[config.mk]
export PLATFORM = ihp-sg13g2
export DESIGN_NAME = serial_pop_count
export DESIGN_NICKNAME = d
export VERILOG_FILES = /design/src/rtl/result_checker_pkg.sv /design/src/rtl/result_checker_serial_pop_count.sv
export SDC_FILE = /design/constraint.sdc
export NUM_CORES = 1
export LEC_CHECK = 0
export ABC_AREA = 0
export BUFFER_PORTS_ARGS = -buffer_cell sg13g2_buf_2
export CAP_MARGIN = 20
export CELL_PAD_IN_SITES_DETAIL_PLACEMENT = 2
export CELL_PAD_IN_SITES_GLOBAL_PLACEMENT = 2
export CORE_ASPECT_RATIO = 0.5
export CORE_UTILIZATION = 40
export CTS_CLUSTER_DIAMETER = 120
export DETAILED_ROUTE_END_ITERATION = 10
export PLACE_DENSITY = 0.9
export REMOVE_ABC_BUFFERS = 1
export SETUP_SLACK_MARGIN = 0.2
export SLEW_MARGIN = 20
export SYNTH_ARGS = -nofsm -noshare
export SYNTH_HDL_FRONTEND = slang
export SYNTH_SLANG_ARGS = --single-unit
[constraint.sdc]
create_clock -name clk -period 2.5 [get_ports clk]
set_clock_uncertainty 0.1 [all_clocks]
set_input_delay 0.25 -clock clk [delete_from_list [all_inputs] [get_ports clk]]
set_output_delay 0.25 -clock clk [all_outputs]
set_load 0.03 [all_outputs]
[src/rtl/result_checker_pkg.sv]
// Shared definitions for result_checker: FSM encoding, datapath widths,
// default timeout length and the odd-parity helper.
package result_checker_pkg;

    localparam int DATA_W  = 16;
    localparam int POP_W   = 6;
    localparam int SHREG_W = 2 * DATA_W;
    localparam int CNT_W   = 5;
    localparam int TO_W    = 24;

    localparam logic [TO_W-1:0] TIMEOUT_DEFAULT = 24'd10_000_000;

    typedef enum logic [2:0] {
        S_IDLE  = 3'd0,
        S_ARMED = 3'd1,
        S_SHIFT = 3'd2,
        S_HOLD  = 3'd3,
        S_TOUT  = 3'd4
    } state_t;

    // Odd parity over a population count: pop + parity is always odd.
    function automatic logic odd_parity(input logic [POP_W-1:0] p);
        return ~p[0];
    endfunction

endpackage

[src/rtl/result_checker_serial_pop_count.sv]
// serial_pop_count: bit-serial population count over a 32-bit word.
// Handshake: load (one cycle) starts a run and raises busy; busy stays high
// for exactly 32 shift cycles; finish is high during the last of them.
// clear aborts a run and zeroes the accumulator.
module serial_pop_count
    import result_checker_pkg::*;
(
    input  logic               clk,
    input  logic               rst,
    input  logic               load,
    input  logic               clear,
    input  logic [SHREG_W-1:0] din,
    output logic               busy,
    output logic               finish,
    output logic [POP_W-1:0]   pop
);

    logic [SHREG_W-1:0] shreg;
    logic [CNT_W-1:0]   cnt;

    // Shift the MSB out each busy cycle and accumulate it into pop.
    always_ff @(posedge clk or negedge rst) begin
        if (!rst) begin
            shreg <= '0;
            cnt   <= '0;
            pop   <= '0;
            busy  <= 1'b0;
        end else if (clear) begin
            shreg <= '0;
            cnt   <= '0;
            pop   <= '0;
            busy  <= 1'b0;
        end else if (load) begin
            shreg <= din;
            cnt   <= '0;
            pop   <= '0;
            busy  <= 1'b1;
        end else if (busy) begin
            pop   <= pop + {{(POP_W-1){1'b0}}, shreg[SHREG_W-1]};
            shreg <= shreg << 1;
            cnt   <= cnt + 5'd1;
            if (cnt == 5'd31) begin
                busy <= 1'b0;
            end
        end
    end

    // Last shift cycle: the accumulator is complete after this edge.
    always_comb begin
        finish = busy && (cnt == 5'd31);
    end

endmodule

==> metrics.csv, run 1 <==
metric,value,unit
design.portCount,44,
antenna_found_initial,0,
startpoint,cnt[0]$_DFFE_PN0P_,
wirelength,8390,um
setup_viol,0,
fp.dieW,177,um
slew_headroom,0.840,
fp.coreArea,9630,sq um
path_clk_slew,30,ps
cts_setup_buffers,0,
fin_crit_sh,0.533,
place.gp.congestion,0.475,
required,2150,ps
cts_buffers,9,
post_route_cells_drive_above_1_share,0.174,
drv_fanout,0,
synth_seq_cells,44,
grt_pass1_wl,13400,um
clkLatencyLatePin,170,ps
min_path_type,input port to register,
area_growth,16.3,%
critPathLaunchType,register,
root_buffer,buf_8,
reg2reg_from,busy$_DFF_PN0_,
max_freq,751,MHz
netlist_instances,233,
path_class,register to primary output,
cts_tree,done,
maxCapViolCount,0,
post-route-drc-count,0,
ant_nets,0,
ctsResizeCount,0,
num_vias,1779,
cts.sinks,44,
power.density,335,nW/um^2
grt_start_max_net_pins,9,
drv_slew,0,
die_h,106,um
drt_iter0_drc,90,
dpl.hpwl,6370,um
grt_usage,0.0633,
wl_per_cell,28.1,um
ctsHtreeMaxLevel,3,
finalHoldViolations,0,
p_leak,325,nW
dieArea,18800,sq um
crit_fanout,5,
overflow,0,
n_tap_cell,0,
min_from,din[3],
outcome,completed,
setup_tns,0,ps
dr.pass1.iters,4,
setup.worst_path.end_class,primary output,
placedCellCount,285,
ir_drop,7.12,mV
cts_buffer_depth,2,
tightest_slew,400,ps
yosysSeqAreaShare,0.532,
start_util,0.421,
antennaDiodeCount,0,
layoutNonFillerInstCount,298,
num-nets-final,332,
port_buffers,43,
yosysWarnings,1,
synth_area_per_cell,17.4,sq um
rows,18,
grt_pass1_vias,2008,
period_minus_slack,1330,ps
synth_cell_types,17,
mappedNetlistArea,4050,sq um
critPathArrivalTime,980,ps
via_per_inst,5.97,
rsz0062_at_grt,no,
ctsHoldBuffers,0,
[power breakdown]
part / switching, mW / total, mW / internal [mW]
Clock: 0.189 / 0.458 / 0.269
Combinational: 0.0637 / 0.124 / 0.0599
Sequential: 0.0115 / 0.999 / 0.988
[sequential cells by signal, indices dropped and copies added (netlist names)]
name	cells
busy	1
cnt	5
pop	6
shreg	32
[critical path, cell delays in order, from the launching register on]
cell and delay [ps]:
dfrbpq_1 240, nand4_1 270, nor3_1 140, buf_2 150
[through the flow]
step           setup slack, ps  hold WS [ps]  power (mW)  utilization  area [sq um]
2_1_floorplan              647           181        1.07            -          3900
3_3_place_gp              1230           203        1.12        0.465          4480
3_5_place_dp              1160           219        1.13        0.465          4480
4_1_cts                   1140           146        1.59        0.489          4710
5_1_grt                   1050           144        1.63        0.489          4710
6_report                  1170           154        1.58        0.489          4710
[Yosys cell counts (all sizes together)]
| cell type | number | area, sq um |
|---|---|---|
| nand2 | 66 | 479 |
| mux2 | 31 | 562 |
| or2 | 1 | 9.07 |
| a21oi | 37 | 336 |
| nand4 | 3 | 32.7 |
| xor2 | 3 | 43.5 |
| nor3 | 1 | 9.07 |
| or3 | 4 | 50.8 |
| nand3 | 4 | 36.3 |
| inv | 6 | 32.7 |
| o21ai | 5 | 45.4 |
| nor2 | 7 | 50.8 |
| buf | 17 | 151 |
| dfrbpq | 44 | 2160 |
| xnor2 | 4 | 58.1 |
[cell type report]
| class | count | area (sq um) |
|---|---|---|
| clock buffers | 9 | 212 |
| repair buffers | 69 | 579 |
| flip-flops and latches | 44 | 2160 |
| clock inverters | 4 | 21.8 |
| fillers | 616 | 4920 |
| multi-input cells | 166 | 1710 |
| inverters | 6 | 32.7 |
[worst paths after layout]
path / end / slack [ps] / cells after the start
max: finish / 1170 / 3
min: shreg[3]$_DFFE_PN0P_ / 150 / 3
max reg2reg: shreg[4]$_DFFE_PN0P_ / 1180 / 6
min reg2reg: pop[5]$_DFFE_PN0P_ / 230 / 2
max in group asynchronous: shreg[6]$_DFFE_PN0P_ / 1380 / 4
min in group asynchronous: pop[2]$_DFFE_PN0P_ / 210 / 1
[cell usage in the layout, fill, tap and decap left out]
cell,Yosys,final
nand2_1,66,66
dfrbpq_1,44,44
buf_2,6,43
a21oi_1,37,37
mux2_1,31,31
buf_1,10,26
inv_1,6,10
buf_8,1,9
nor2_1,7,7
o21ai_1,5,5
nand3_1,4,4
xnor2_1,4,4
or3_1,4,4
nand4_1,3,3
xor2_1,3,3
nor3_1,1,1
or2_1,1,1
[cell families after synthesis]
kind of cell	after synthesis	share of synthesized area
mux	31	0.139
buf+inv	23	0.0452
xor+xnor	7	0.0251
compound gates	42	0.0940
flops	44	0.532
simple gates	86	0.165
[routing by layer]
layer | vias up | global-route usage | routed length, um
Metal1 | 942 | - | -
Metal2 | 833 | 0.175 | 5070
Metal3 | 4 | 0.0899 | 3300
Metal4 | 0 | 0 | 13
Metal5 | - | 0 | 0
(Power assumes the default switching activity.)
==> run 2, diff against run 1 <==
--- a/config.mk
+++ b/config.mk
@@ -11,10 +11,10 @@
 export CELL_PAD_IN_SITES_DETAIL_PLACEMENT = 2
 export CELL_PAD_IN_SITES_GLOBAL_PLACEMENT = 2
 export CORE_ASPECT_RATIO = 0.5
-export CORE_UTILIZATION = 40
+export CORE_UTILIZATION = 33
 export CTS_CLUSTER_DIAMETER = 120
 export DETAILED_ROUTE_END_ITERATION = 10
-export PLACE_DENSITY = 0.9
+export PLACE_DENSITY = 0.79
 export REMOVE_ABC_BUFFERS = 1
 export SETUP_SLACK_MARGIN = 0.2
 export SLEW_MARGIN = 20
==> constraint.sdc (replaced) <==
create_clock -name clk -period 1.1 [get_ports clk]
set_clock_uncertainty 0.1 [all_clocks]
set_input_delay 0.11 -clock clk [delete_from_list [all_inputs] [get_ports clk]]
set_output_delay 0.11 -clock clk [all_outputs]
set_load 0.03 [all_outputs]
==> run 2 against run 1 <==
  * Sequential power is 130% higher
  * Core utilization is 1.3 points lower
  * Die area is 15% higher
  * Non-clock buffer count is 24 higher
  * Routed wire length is 20% higher
  * Final cell count is 8.1% higher
  * Critical path type is now register to register
  * Critical endpoint is now pop[4]$_DFFE_PN0P_
  * Largest cell class unchanged
==> metrics.csv, run 2 (same netlist as run 1, synthesis figures left out) <==
metric,value,unit,change
wirelength,10000,um,+20%
critPathArrivalTime,980,ps,about the same
layoutNonFillerInstCount,322,,+8.1%
outcome,completed,,
crit_fanout,7,,+2
start_util,0.344,,-0.0770
path_clk_slew,30,ps,about the same
tightest_slew,259,ps,-141 ps
fp.dieW,192,um,+8.1%
r2r_slack,70,ps,-1110 ps
grt_pass1_vias,2165,,+7.8%
dpl.hpwl,6340,um,-0.37%
placedCellCount,294,,+3.2%
die_h,113,um,+6.8%
dr.pass1.iters,4,,unchanged
grt_usage,0.0609,,-0.00238
drt_iter0_drc,107,,+19%
slew_headroom,0.897,,+0.0562
worst_slack,67.9,ps,-1100 ps
setup_viol,0,,unchanged
largest_register,shreg,,
maxCapViolCount,0,,unchanged
via_per_inst,5.98,,+0.25%
port_buffers,43,,unchanged
reg_top3,"shreg: 32 flops, pop: 6 flops, cnt: 5 flops",,
setup_tns,0,ps,unchanged
cts_buffers,9,,unchanged
num_vias,1927,,+8.3%
grt_pass1_wl,14900,um,+11%
power.density,674,nW/um^2,+100%
post_route_cells_drive_above_1_share,0.404,,+0.229
ir_drop,27.1,mV,+280%
num-nets-final,356,,+7.2%
grt_start_max_net_pins,9,,unchanged
wl_per_cell,31.2,um,+11%
design.portCount,44,,unchanged
ctsHoldBuffers,0,,unchanged
n_tap_cell,0,,unchanged
setup.worst_path.end_class,register,,
overflow,0,,unchanged
clkLatencyLatePin,180,ps,about the same
stdcell_area,5620,sq um,+19%
post-route-drc-count,0,,unchanged
antenna_found_initial,0,,unchanged
place.gp.congestion,0.462,,-2.7%
period_minus_slack,1030,ps,
rsz0062_at_grt,yes,,
required,1050,ps,-1100 ps
cts.sinks,44,,unchanged
pre_cts_slack,90.7,ps,-1070 ps
drv_slew,0,,unchanged
layout_common_cells,"buf_2, nand2_1, dfrbpq_1",,
fin_crit_sh,0.938,,
max_freq,969,MHz,
min_path_type,input port to register,,
ant_nets,0,,unchanged
rows,20,,+2
p_leak,426,nW,+31%
largest_reg_flops,32,,unchanged
path_class,register to register,,
cts_buffer_depth,2,,unchanged
antennaDiodeCount,0,,unchanged
ctsHtreeMaxLevel,3,,unchanged
area_growth,38.6,%,
drv_fanout,0,,unchanged
layout_commonest_cell,buf_2,,
finalHoldViolations,0,,unchanged
cts_tree,done,,
fp.coreArea,11800,sq um,+22%
dpl_cell_area,4620,sq um,+3.0%
critPathLaunchType,register,,
dieArea,21700,sq um,+15%
root_buffer,buf_8,,
run 2: changes by cell type in the layout (fill, tap and decap cells not counted):
cell / previous run / this run
inv_4: 0 / 1
buf_16: 0 / 10
buf_8: 9 / 15
dfrbpq_2: 0 / 5
buf_4: 0 / 1
a21oi_2: 0 / 23
buf_2: 43 / 50
inv_1: 10 / 9
nand2_2: 0 / 25
dfrbpq_1: 44 / 39
nand2_1: 66 / 41
a21oi_1: 37 / 14
run 2: what timing repair did:
action | CTS | global route
gates resized for setup | 50 | 42
setup endpoints to repair | 38 | 45
pin swaps | 30 | 25
setup buffers | 10 | 5
run 2: per-layer routing:
metal	wire (um)	vias to the layer above	global-route usage
Metal1	-	991	-
Metal2	6240	926	0.166
Metal3	3720	10	0.0867
Metal4	84	0	0.00107
Metal5	0	-	0
run 2: worst max-delay path, stage by stage, from the launching register on:
cell      delay, ps
dfrbpq_2        200
buf_8            90
nand4_1         140
buf_2           150
o21ai_1         140
a21oi_1          90
run 2: power breakdown:
part           switching [mW]  internal [mW]
Sequential             0.0268           2.25
Clock                   0.436          0.612
Combinational           0.202          0.263
Total                   0.664           3.12
run 2: final timing paths:
path | start | endpoint | cells past startpoint
max | busy$_DFF_PN0_ | pop[4]$_DFFE_PN0P_ | 5
min | din[26] | shreg[26]$_DFFE_PN0P_ | 3
max reg2reg | busy$_DFF_PN0_ | pop[4]$_DFFE_PN0P_ | 5
min reg2reg | pop[5]$_DFFE_PN0P_ | pop[5]$_DFFE_PN0P_ | 2
max in group asynchronous | rst | shreg[20]$_DFFE_PN0P_ | 2
min in group asynchronous | rst | cnt[3]$_DFFE_PN0P_ | 1
run 2: final cells by class:
type,instances,area [sq um]
Clock buffer,9,212
Clock inverter,4,21.8
Fill cell,728,6180
Inverter,6,38.1
Multi-Input combinational cell,166,1930
Sequential cell,44,2160
Timing Repair Buffer,93,1250
run 2: metrics by stage:
step            util  hold slack, ps  power, mW
2_1_floorplan      -            62.7       2.43
3_3_place_gp   0.391             188       2.58
3_5_place_dp   0.391             192       2.59
4_1_cts        0.452            1.12       3.74
5_1_grt        0.476            8.09       3.91
6_report       0.476            14.5       3.79
==> run 3, diff against run 2 <==
--- a/config.mk
+++ b/config.mk
@@ -14,7 +14,7 @@
 export CORE_UTILIZATION = 33
 export CTS_CLUSTER_DIAMETER = 120
 export DETAILED_ROUTE_END_ITERATION = 10
-export PLACE_DENSITY = 0.79
+export PLACE_DENSITY = 0.81
 export REMOVE_ABC_BUFFERS = 1
 export SETUP_SLACK_MARGIN = 0.2
 export SLEW_MARGIN = 20
==> run 3 against run 2 <==
  * Power down 1.4%
  * Clock power about the same
  * Sequential power hardly changed
  * Hold slack gained 1.1 ps
  * Die area did not move
  * Global-route usage down 0.42 points
  * Sequential cell count is the same
  * Maximum frequency down 2.4%
  * Sequential share of layout area increased by 1.3 points
  * Routed wire length decreased by 6.1%
  * Via count shrank 0.52%
  * Critical endpoint is now pop[1]$_DFFE_PN0P_
  * Largest power group unchanged
==> metrics.csv, run 3 (same netlist as run 1, synthesis figures left out) <==
metric,value,unit,change
cpMostUsedCell,buf_8,,
finalHoldViolations,0,,unchanged
dr.pass1.iters,4,,unchanged
drt_iter0_drc,100,,-6.5%
rsz0062_at_grt,yes,,
overflow,0,,unchanged
setup.worst_path.end_class,register,,
ctsHtreeMaxLevel,3,,unchanged
holdPathStages,3,,unchanged
die_h,113,um,unchanged
dieArea,21700,sq um,unchanged
grt_start_max_net_pins,9,,unchanged
p_leak,433,nW,+1.6%
stdcell_area,5430,sq um,-3.4%
maxCapViolCount,0,,unchanged
cts_buffers,9,,unchanged
metal2_usage,0.154,,-0.0122
worst_slack,41.9,ps,-25.9 ps
dpl.hpwl,6280,um,-0.90%
largest_reg_flops,32,,unchanged
outcome,completed,,
post_route_cells_drive_above_1_share,0.376,,-0.0280
path_buf_inv,4,,+2
cts_buffer_depth,2,,unchanged
grt_pass1_vias,2106,,-2.7%
critPathLaunchType,register,,
required,1050,ps,about the same
fp.coreArea,11800,sq um,unchanged
min_to,shreg[14]$_DFFE_PN0P_,,
cts_tree,done,,
crit_path_max_incr_delay,210,ps,about the same
grt_pass1_wl,13900,um,-6.7%
path_clk_slew,30,ps,about the same
finalPower,3.74,mW,-1.4%
power.density,688,nW/um^2,+2.0%
path_class,register to register,,
p_sw_frac,0.174,,-0.00138
reg_top3,"shreg: 32 flops, pop: 6 flops, cnt: 5 flops",,
clkLatencyLatePin,180,ps,about the same
tightest_slew,209,ps,-49.9 ps
setup_tns,0,ps,unchanged
path_cells,buf_4 -> buf_8 -> buf_16 -> buf_8 -> nand3_1 -> xor2_1 -> nor2_1,,
layoutNonFillerInstCount,322,,unchanged
drv_fanout,0,,unchanged
p_clk_frac,0.282,,+0.005
critPathArrivalTime,1010,ps,+30 ps
rows,20,,unchanged
grt_usage,0.0567,,-0.00423
intPower,3.08,mW,-1.2%
start_util,0.344,,unchanged
ir_drop,6.42,mV,-76%
holdWs,15.6,ps,+1.09 ps
dpl_cell_area,4630,sq um,+0.28%
layout_commonest_cell,buf_2,,
ant_nets,0,,unchanged
placedCellCount,292,,-0.68%
num_vias,1917,,-0.52%
area_growth,34.0,%,
grtUsagemetal3,0.0819,,-0.00480
max_freq,945,MHz,-2.4%
via_per_inst,5.95,,-0.52%
layout_common_cells,"buf_2, nand2_1, dfrbpq_1",,
largest_register,shreg,,
root_buffer,buf_8,,
reg2reg_depth,7,,+2
fin_crit_sh,0.962,,+0.0236
place.gp.congestion,0.470,,+1.6%
crit_family,buffers and inverters,,
post-route-drc-count,0,,unchanged
setup_viol,0,,unchanged
cpMaxStageDelayCell,dfrbpq_2,,
grtUsagemetal4,0,,-0.00107
cts.sinks,44,,unchanged
min_from,din[14],,
num-nets-final,356,,unchanged
drv_slew,0,,unchanged
pre_cts_slack,83.3,ps,-7.37 ps
p_switching,650,uW,-2.2%
fp.dieW,192,um,unchanged
grt-busiest-layer,Metal2,,
period_minus_slack,1060,ps,+25.9 ps
reg2reg_from,busy$_DFF_PN0_,,
seq_power_share,0.609,,+0.009
design.portCount,44,,unchanged
n_tap_cell,0,,unchanged
antenna_found_initial,0,,unchanged
crit_fanout,5,,-2
wirelength,9440,um,-6.1%
r2r_slack,40,ps,-30 ps
startpoint,busy$_DFF_PN0_,,
final_util,0.460,,-0.0160
power.share.combinational,0.110,,-0.013
antennaDiodeCount,0,,unchanged
wl_per_cell,29.3,um,-6.1%
port_buffers,43,,unchanged
min_path_type,input port to register,,
worstReg2RegEnd,pop[1]$_DFFE_PN0P_,,
slew_headroom,0.917,,+0.0199
==> run 3: cell types whose count changed in the layout (fill, tap and decap cells not counted), moves of 3 or more <==
cell and change:
a21oi_2 -3, nand2_2 -5, a21oi_1 +3, buf_16 -6
nand2_1 +5, buf_8 +4
==> run 3: tightest hold or removal path, cell delays in order <==
cell	delay [ps]
buf_2	60
nand2_1	30
a21oi_1	50
==> run 3: routing by layer <==
layer   share of wire  routed length (um)  up-vias
Metal1              -                   -     1000
Metal2           0.61                5770      909
Metal3           0.38                3620        8
Metal4         0.0054                  51        0
Metal5              0                   0        -
==> run 3: area by class of cell <==
type,count,area (sq um)
Timing Repair Buffer,93,1100
Clock buffer,9,212
Fill cell,740,6360
Sequential cell,44,2160
Multi-Input combinational cell,166,1900
Inverter,6,32.7
Clock inverter,4,21.8
==> run 3: timing repair <==
| item | 4_1_cts | 5_1_grt |
|---|---|---|
| setup buffers | 8 | 9 |
| endpoints found under the setup margin | 33 | 46 |
| pin swaps | 23 | 23 |
| gates cloned | 0 | 0 |
| gates resized for setup | 29 | 43 |
| hold buffers | 0 | 0 |
==> run 3: how the worst max path moves through the flow <==
| stage | depth (start not counted) | to | slack [ps] |
|---|---|---|---|
| 4_1_cts | 3 | finish | 70 |
| 3_3_place_gp | 5 | shreg[28]$_DFFE_PN0P_ | 130 |
| 6_report | 7 | pop[1]$_DFFE_PN0P_ | 40 |
| 2_1_floorplan | 2 | finish | -610 |
| 5_1_grt | 3 | finish | -40 |
| 3_5_place_dp | 5 | shreg[30]$_DFFE_PN0P_ | 80 |
==> run 3: power by group through the flow <==
| stage | logic, mW | registers [mW] | clock network [mW] |
|---|---|---|---|
| 4_1_cts | 0.344 | 2.27 | 1.06 |
| 3_5_place_dp | 0.304 | 2.29 | 0 |
| 2_1_floorplan | 0.133 | 2.30 | 0 |
| 6_report | 0.409 | 2.27 | 1.05 |
| 3_3_place_gp | 0.294 | 2.29 | 0 |
| 5_1_grt | 0.445 | 2.28 | 1.13 |
